===== src/rtl/visuaudio_pkg.sv =====
// Shared types and constants for the audio visualiser datapath
// (FFT controller -> bar processor -> display renderer).
package visuaudio_pkg;

    localparam int NUM_BINS = 16;
    localparam int BIN_W    = 16;
    localparam int LEVEL_W  = 4;
    localparam int IDX_W    = $clog2(NUM_BINS);

    typedef enum logic [1:0] {
        S_IDLE,
        S_LATCH,
        S_PROC,
        S_DONE
    } state_t;

    typedef logic [NUM_BINS-1:0][BIN_W-1:0]   bin_arr_t;
    typedef logic [NUM_BINS-1:0][LEVEL_W-1:0] level_arr_t;

endpackage


===== src/rtl/bin_level_encoder.sv =====
// Signed spectrum bin to log-scale bar level: |bin| (most negative value
// saturated), then leading-one position + 1, or 0 for a zero bin.
module bin_level_encoder
    import visuaudio_pkg::*;
(
    input  logic [BIN_W-1:0]   bin,
    output logic [LEVEL_W-1:0] level
);

    logic [BIN_W-2:0] mag;

    always_comb begin
        if (bin[BIN_W-1]) begin
            mag = ~bin[BIN_W-2:0] + 1'b1;
            // the most negative code has no positive twin; clamp to full scale
            if (bin[BIN_W-2:0] == '0) begin
                mag = '1;
            end
        end else begin
            mag = bin[BIN_W-2:0];
        end

        level = '0;
        for (int i = 0; i < BIN_W-1; i++) begin
            if (mag[i]) begin
                level = LEVEL_W'(i + 1);
            end
        end
    end

endmodule


===== src/rtl/spectrum_bar_processor.sv =====
// Per-frame bar levels and decaying peak-hold markers for the spectrum display.
//   state   | meaning
//   S_IDLE  | waiting for a frame-done pulse from the FFT controller
//   S_LATCH | snapshot of the input bins taken at the end of this cycle
//   S_PROC  | one bin per cycle, k = 0..NUM_BINS-1, level into shadow array
//   S_DONE  | o_frame_valid pulse, new o_level visible
module spectrum_bar_processor
    import visuaudio_pkg::*;
#(
    parameter int DECAY_PERIOD = 3000000
) (
    input  logic                             i_clk,
    input  logic                             i_rst,
    input  logic [NUM_BINS-1:0][BIN_W-1:0]   i_data,
    input  logic                             i_data_done,
    output logic [NUM_BINS-1:0][LEVEL_W-1:0] o_level,
    output logic [NUM_BINS-1:0][LEVEL_W-1:0] o_peak,
    output logic                             o_frame_valid,
    output logic                             o_busy,
    output logic                             o_overrun
);

    localparam int               CNT_W    = $clog2(DECAY_PERIOD);
    localparam logic [CNT_W-1:0] CNT_LAST = CNT_W'(DECAY_PERIOD - 1);
    localparam logic [IDX_W-1:0] K_LAST   = IDX_W'(NUM_BINS - 1);

    state_t             state_q, state_d;
    logic [IDX_W-1:0]   k_q;
    bin_arr_t           snap_q;
    level_arr_t         shadow_q, shadow_d, peak_d;
    logic [CNT_W-1:0]   cnt_q;
    logic               tick, proc, last_bin;
    logic [LEVEL_W-1:0] level_k, decayed;

    assign tick          = (cnt_q == CNT_LAST);
    assign proc          = (state_q == S_PROC);
    assign last_bin      = proc && (k_q == K_LAST);
    assign o_busy        = (state_q != S_IDLE);
    assign o_frame_valid = (state_q == S_DONE);

    bin_level_encoder u_enc (
        .bin   (snap_q[k_q]),
        .level (level_k)
    );

    always_ff @(posedge i_clk or posedge i_rst) begin
        if (i_rst) begin
            state_q <= S_IDLE;
        end else begin
            state_q <= state_d;
        end
    end

    always_comb begin
        state_d = state_q;
        case (state_q)
            S_IDLE:  if (i_data_done) state_d = S_LATCH;
            S_LATCH: state_d = S_PROC;
            S_PROC:  if (k_q == K_LAST) state_d = S_DONE;
            S_DONE:  state_d = S_IDLE;
            default: state_d = S_IDLE;
        endcase
    end

    // Decay and the fresh level meet in one max, so a tick never hides a new peak.
    always_comb begin
        shadow_d = shadow_q;
        peak_d   = o_peak;
        decayed  = '0;
        if (proc) begin
            shadow_d[k_q] = level_k;
        end
        for (int j = 0; j < NUM_BINS; j++) begin
            decayed = (tick && (o_peak[j] != '0)) ? o_peak[j] - 1'b1 : o_peak[j];
            if (proc && (k_q == IDX_W'(j)) && (level_k > decayed)) begin
                peak_d[j] = level_k;
            end else begin
                peak_d[j] = decayed;
            end
        end
    end

    always_ff @(posedge i_clk or posedge i_rst) begin
        if (i_rst) begin
            k_q       <= '0;
            snap_q    <= '0;
            shadow_q  <= '0;
            o_level   <= '0;
            o_peak    <= '0;
            o_overrun <= 1'b0;
            cnt_q     <= '0;
        end else begin
            if (state_q == S_LATCH) begin
                snap_q <= i_data;
            end
            k_q      <= proc ? k_q + 1'b1 : '0;
            shadow_q <= shadow_d;
            if (last_bin) begin
                o_level <= shadow_d;
            end
            o_peak <= peak_d;
            if (i_data_done && (state_q != S_IDLE)) begin
                o_overrun <= 1'b1;
            end
            cnt_q <= tick ? '0 : cnt_q + 1'b1;
        end
    end

endmodule


===== config.mk =====
export PLATFORM = asap7
export DESIGN_NAME = spectrum_bar_processor
export DESIGN_NICKNAME = d
export VERILOG_FILES = /design/src/rtl/visuaudio_pkg.sv /design/src/rtl/bin_level_encoder.sv /design/src/rtl/spectrum_bar_processor.sv
export SDC_FILE = /design/constraint.sdc
export NUM_CORES = 1
export LEC_CHECK = 0
export BUFFER_PORTS_ARGS = -buffer_cell BUFx2_ASAP7_75t_R
export CORE_ASPECT_RATIO = 1.2
export CORE_MARGIN = 1
export CORE_UTILIZATION = 59
export CORNER = WC
export DETAILED_ROUTE_END_ITERATION = 8
export GPL_ROUTABILITY_DRIVEN = 0
export PLACE_DENSITY = 0.83
export RECOVER_POWER = 25
export SYNTH_ARGS = -nofsm -noshare
export SYNTH_HDL_FRONTEND = slang
export SYNTH_HIERARCHICAL = 1
export SYNTH_MINIMUM_KEEP_SIZE = 0
export SYNTH_SLANG_ARGS = --single-unit

===== constraint.sdc =====
# times in ps, capacitances in fF
create_clock -name i_clk -period 3000 [get_ports i_clk]
set_clock_uncertainty 15 [all_clocks]
set_input_delay 150 -clock i_clk [delete_from_list [all_inputs] [get_ports i_clk]]
set_output_delay 150 -clock i_clk [all_outputs]
set_load 0.5 [all_outputs]

==> results of run 1 <==
synthesized netlist by cell type, types with 38 or more instances:
| cell | instances |
|---|---|
| AND2x2 | 64 |
| AND3x1 | 48 |
| AND5x1 | 38 |
| AO21x1 | 166 |
| BUFx2 | 209 |
| DFFASRHQNx1 | 473 |
| INVx1 | 289 |
| NAND2x1 | 397 |
| NOR2x1 | 84 |
| OA211x2 | 130 |
| OA21x2 | 411 |
| OAI21x1 | 43 |
| OR2x2 | 40 |
| OR3x1 | 175 |
cell type report:
| cell class | count | share of cell area [%] |
|---|---|---|
| clock buffers | 33 | 2.05 |
| clock inverters | 15 | 0.417 |
| inverters | 289 | 2.89 |
| multi-input cells | 1800 | 40.7 |
| flip-flops and latches | 473 | 40.7 |
| well taps | 206 | 1.36 |
| tie cells | 473 | 4.70 |
| repair buffers | 423 | 7.14 |
cell families (layout without fill, tap and decap cells):
| kind of cell | after synthesis | count (layout) | synth area share, % |
|---|---|---|---|
| AO/OA/AOI/OAI | 818 | 818 | 22.6 |
| other | 1 | 473 | 0.0113 |
| AND/OR/NAND/NOR | 941 | 941 | 22.1 |
| adder cells (fa/ha/maj) | 7 | 7 | 0.237 |
| flip-flops | 473 | 473 | 46.3 |
| XOR/XNOR | 34 | 34 | 1.41 |
| buffers and inverters | 501 | 760 | 7.30 |
worst max-delay path by stage:
stage	start	endpoint	cells after the start
global placement	k_q[1]	o_peak[28]	22
global route	k_q[1]	o_peak[28]	22
CTS	k_q[1]	o_peak[28]	22
detailed placement	k_q[1]	o_peak[28]	22
floorplan	i_rst	cnt_q[0]	1
finish	k_q[1]	o_peak[28]	22
critical path, cell delays in order, from the launching register on:
cell and delay, ps:
DFFASRHQNx1 127, BUFx6f 114, BUFx5 147, BUFx5 138
NAND2x1 26, OA211x2 59, OR3x1 47, AND3x1 27
AO21x1 58, OR5x2 107, OR3x2 76, OR4x1 103
AND2x4 54, AO222x2 65, NAND2x1 20, AO221x2 141
INVx1 36, BUFx2 82, AO21x1 51, AOI211x1 30
OR4x1 33, AND5x1 89, OA21x2 51
layer usage:
metal  global-route usage [%]  wire length [um]
M7                     0.0219                 0
M6                          0                 2
M5                       2.69               285
M4                       3.61              1480
M3                       32.0              4970
M2                       33.5              2860
layout by cell type (no fill, tap or decap), types with 40 or more instances in the layout:
cell type / synthesis / routed
AO21x1: 166 / 165
OA21x2: 411 / 411
OR3x1: 175 / 175
OAI21x1: 43 / 43
DFFASRHQNx1: 473 / 473
BUFx2: 209 / 411
NOR2x1: 84 / 84
OR2x2: 40 / 40
TIEHIx1: 1 / 473
AND2x2: 64 / 64
OA211x2: 130 / 130
NAND2x1: 397 / 397
INVx1: 289 / 285
AND3x1: 48 / 48
flip-flops by register name, indices dropped and copies added (netlist names):
register	cells
o_peak	64
snap_q	256
o_level	64
o_overrun	1
shadow_q	60
state_q	2
cnt_q	22
k_q	4
per-stage QoR:
| stage | setup slack, ps | instance area, um2 | instances |
|---|---|---|---|
| after global placement | 1272 | 430 | 3664 |
| after CTS | 1225 | 441 | 3712 |
| after floorplan | 513 | 408 | 3247 |
| final | 1187 | 441 | 3712 |
| after detailed placement | 1243 | 430 | 3664 |
| after global routing | 1157 | 441 | 3712 |
power groups by stage:
stage	Combinational, W	Clock [W]	Sequential [W]
CTS	0.000379	0.000106	0.000232
detailed placement	0.000377	0	0.000235
global route	0.000397	0.000111	0.000234
floorplan	0.000336	0	0.000232
finish	0.000383	0.000106	0.000232
global placement	0.000370	0	0.000234
==> flow_metrics.tcl, run 1 <==
set metrics [dict create \
    cts_tree "done" \
    critPathRequiredTime_ps 3089 \
    multi_input_area_um2 179 \
    finalSetupTns_ps 0 \
    worstHoldStart "i_data[150]" \
    relSlewSlack_pct -95.7 \
    cap_violations 0 \
    hpwlAfterDp_um 6880 \
    die_area_um2 763 \
    r2r_end "o_peak[28]" \
    worst_pin_slew_ps 626 \
    rsz0062_at_grt "false" \
    syn2layout_area_growth_pct 13.8 \
    leakage_nw 4540 \
    die_w_um 25.4 \
    critPathKind "reg2reg" \
    n_antenna_cell 0 \
    synthDistinctLibCells 41 \
    synth.avg_cell_area_um2 0.139 \
    yosysTopAreaCell "DFFASRHQNx1" \
    ctsHoldBuffers 0 \
    power.internal_w 0.000437 \
    vias_per_cell 7.91 \
    hold_violations 0 \
    pwr-share-clk_pct 14.7 \
    firstDrtPassIters 4 \
    combPwrFrac_pct 53.1 \
    syn_inst 2775 \
    crit_arrival_ps 1902 \
    ff2ff_setup_slack_ps 1187 \
    fmax_ghz 0.552 \
    cts.sinks 473 \
    whs_path_depth 2 \
    die_height_um 30.1 \
    grt_usage_pct 14.7 \
    p_sw_w 0.000279 \
    violations "slew limit" \
    ctsHtreeMaxLevel 1 \
    r2r_start "k_q[1]" \
    initial_core_util_pct 59.7 \
    core_area_um2 649 \
    seq_area_um2 179 \
    critPathLaunchType "flop" \
    post-route-util_pct 67.9 \
    grt_first_pass_wirelength_um 14500 \
    cts_resized 0 \
    drive_above_1_share_pct 34.1 \
    synth_area_um2 387 \
    reg2regPathDepth 22 \
    holdPathEnd "snap_q[150]" \
    io-pin-count 390 \
    rows 103 \
    synth-seq-area-share_pct 46.3 \
    pwr-share-seq_pct 32.2 \
    hold_slack_ps 19.6 \
    first_iter_violations 775 \
    synth-seq-cells 473 \
    status "finished with violations" \
    cts.clk_slew.worst_paths_ps 26 \
    cts_made_buffers 26 \
    worstSkewPairLatency_ps 148 \
    total_power_w 0.000721 \
    ys_warn_count 33 \
    first_global_vias 26484 \
    port_buffers 389 \
    netSwitchingFraction_pct 38.7 \
    max-vdd-ir-drop_mv 0.812 \
    remaining_drc_errors 0 \
    drt_wl_total_um 9590 \
    powerDensity_nw_per_um2 1640 \
    nFillCells 3219 \
    nets 3745 \
    cts-root-buf "BUFx8" \
    synth_area_leaders "DFFASRHQNx1 46%, OA21x2 11%, NAND2x1 9.0%" \
    finalSetupViolations 0 \
    period_minus_slack_ps 1813 \
    synth_ff_type "DFFASRHQNx1" \
    synth.top_cell.area_share_pct 46.3 \
    synthArstFlopShare_pct 100 \
    crit_path_end_kind "flop" \
    crit_fanout 111 \
    period_share_pct 60.4 \
    postRouteAntennaNets 0 \
    slew_violations 355 \
    grt_overflow_total 0 \
    vias 29359 \
    cts_setup_buffers 0 \
    cts.path.max_buffers 3 \
    wire_per_inst_um 2.58 \
    holdCritPathClass "in2reg" \
    grt_max_degree 112 \
]
Note: power is estimated with default switching activity, not from simulation.
==> run 2: changes to the inputs <==
Clock period 3000 ps to 1700 ps, I/O delays scaled along.
==> run 2 against run 1 <==
  * The run ends with capacitance limit, slew limit unresolved
  * First-iteration DRC count grew 32%
  * Non-clock buffer count up 407
  * Flip-flop and latch count is the same
  * Clock-buffer cell count up 2
  * Power rose by 79%
  * Register-to-register slack got worse by 950 ps
  * Cell count rose by 11%
  * Largest cell class unchanged
==> flow_metrics.tcl, run 2 (same netlist as run 1, synthesis figures left out) <==
set metrics [dict create \
    crit_path_end_kind "flop" \
    mostFrequentLayoutCells "816 x BUFx2, 473 x DFFASRHQNx1, 473 x TIEHIx1" \
    reg_top3 "snap_q x256, o_level x64, o_peak x64" \
    grt_first_pass_wirelength_um 15900 \
    critPathRequiredTime_ps 1789 \
    largest_reg_flops 256 \
    hpwlAfterDp_um 7020 \
    cpMaxStageDelayCell "DFFASRHQNx1" \
    cts_made_buffers 26 \
    io-pin-count 390 \
    numPlacedInstances 3667 \
    crit_fanout 49 \
    pwr-share-clk_pct 14.5 \
    wire_per_inst_um 2.55 \
    die_w_um 25.4 \
    fmax_ghz 0.683 \
    postRouteAntennaNets 0 \
    drive_above_1_share_pct 40.9 \
    die_height_um 30.1 \
    cts.clk_slew.worst_paths_ps 29 \
    relSlewSlack_pct -284 \
    final_common_cell "BUFx2" \
    leakage_nw 4930 \
    nets 4152 \
    core_area_um2 649 \
    drt_wl_total_um 10500 \
    pwr-share-seq_pct 32.0 \
    max-vdd-ir-drop_mv 1.50 \
    cts_tree "done" \
    first_global_vias 29183 \
    n_antenna_cell 0 \
    grt_overflow_total 0 \
    worst_pin_slew_ps 1228 \
    port_buffers 389 \
    firstDrtPassIters 4 \
    power.internal_w 0.000784 \
    combPwrFrac_pct 53.5 \
    slew_violations 372 \
    regMostFlops "snap_q" \
    cts.sinks 473 \
    grt_usage_pct 16.1 \
    period_share_pct 86.1 \
    worstSkewPairLatency_ps 145 \
    finalSetupTns_ps 0 \
    crit_chain "BUFx3 -> OR2x2 -> OAI21x1 -> AO21x1 -> AO21x1 -> AO21x1 -> OR5x2 -> OR3x2 -> OR4x1 -> AND2x4 -> AO222x2 -> NAND2x1 -> AO221x2 -> INVx1 -> BUFx2 -> AO21x1 -> AOI211x1 -> OR4x1 -> AND5x1 -> OA21x2" \
    fin_cells 4118 \
    finalSetupViolations 0 \
    post-place-ws_ps 274 \
    syn2layout_area_growth_pct 21.4 \
    vias 31908 \
    crit_top_cell "AO21x1" \
    holdCritPathClass "in2reg" \
    powerDensity_nw_per_um2 2750 \
    die_area_um2 763 \
    violations "capacitance limit, slew limit" \
    crit_arrival_ps 1553 \
    hold_violations 0 \
    vias_per_cell 7.75 \
    cts_setup_buffers 0 \
    p_sw_w 0.000504 \
    critPathLaunchType "flop" \
    rows 103 \
    ctsHtreeMaxLevel 1 \
    cts-root-buf "BUFx8" \
    critPathKind "reg2reg" \
    rsz0062_at_grt "false" \
    period_minus_slack_ps 1464 \
    remaining_drc_errors 0 \
    grt_max_degree 118 \
    initial_core_util_pct 59.7 \
    cap_violations 1 \
    setup_ws_ps 236 \
    first_iter_violations 1026 \
    cpPeakStageDelay_ps 124 \
    netSwitchingFraction_pct 39.0 \
    cts.path.max_buffers 3 \
    status "finished with violations" \
]
[run 2: changes by cell type in the layout (fill, tap and decap cells not counted)]
cell,before,now
CKINVDCx11,1,0
BUFx6f,2,6
INVx6,1,0
BUFx5,10,5
BUFx2,411,816
INVx3,3,5
BUFx3,2,5
BUFx10,4,5
INVx8,1,0
BUFx16f,23,24
INVx11,1,0
INVx5,5,4
[run 2: cell type report]
| class | instances | area, um2 |
|---|---|---|
| well taps | 206 | 6.01 |
| clock buffers | 35 | 9.56 |
| inverters | 289 | 12.7 |
| flip-flops and latches | 473 | 179 |
| fillers | 2964 | 179 |
| repair buffers | 830 | 61.2 |
| clock inverters | 12 | 1.05 |
| multi-input cells | 1800 | 179 |
| tie cells | 473 | 20.7 |
[run 2: stage by stage]
step                      hold slack [ps]  area [um2]  total power (W)  util, %
after global routing                 2.38         470          0.00133     72.5
after global placement               68.3         430          0.00107     66.3
after floorplan                      63.8         408         0.000995        -
after CTS                           0.593         470          0.00128     72.5
after detailed placement             67.1         430          0.00108     66.3
final                                9.67         470          0.00129     72.5
[run 2: path summary, 6_finish.rpt]
check	startpoint	to	slack (ps)	cells past startpoint
worst min-delay path	i_data[8]	snap_q[8]	10	4
worst min register to register	o_level[61]	o_level[61]	68	1
max in group asynchronous	i_rst	o_level[49]	546	6
min in group asynchronous	i_rst	snap_q[216]	310	4
worst max-delay path	k_q[1]	o_peak[28]	236	20
worst max register to register	k_q[1]	o_peak[28]	236	20
[run 2: power groups by stage]
stage	clock network, W	registers [W]	logic, W
2_1_floorplan	0	0.000404	0.000590
6_report	0.000187	0.000414	0.000692
3_5_place_dp	0	0.000417	0.000662
5_1_grt	0.000195	0.000418	0.000715
4_1_cts	0.000187	0.000412	0.000677
3_3_place_gp	0	0.000416	0.000650
[run 2: per-layer routing]
metal,vias up,global-route usage [%],wire length (um),part of all wire (%)
M6,0,0,5,0.048
M4,372,3.35,1530,15
M3,3305,35.9,5560,53
M7,-,0,0,0
M1,11159,-,-,-
M5,6,4.46,447,4.3
M2,17066,35.0,2940,28
[run 2: timing repair]
action / in CTS / in global routing
setup endpoints to repair: 0 / 0
hold buffers: 401 / 3
endpoints found under the hold margin: 342 / 14
resized for setup: 0 / 0
[run 2: worst max-delay path, delay by kind of cell, from the launching register on]
family	cells	cell delay (ps)
compound gates	9	426
buf+inv	3	282
flops	1	124
simple gates	8	557
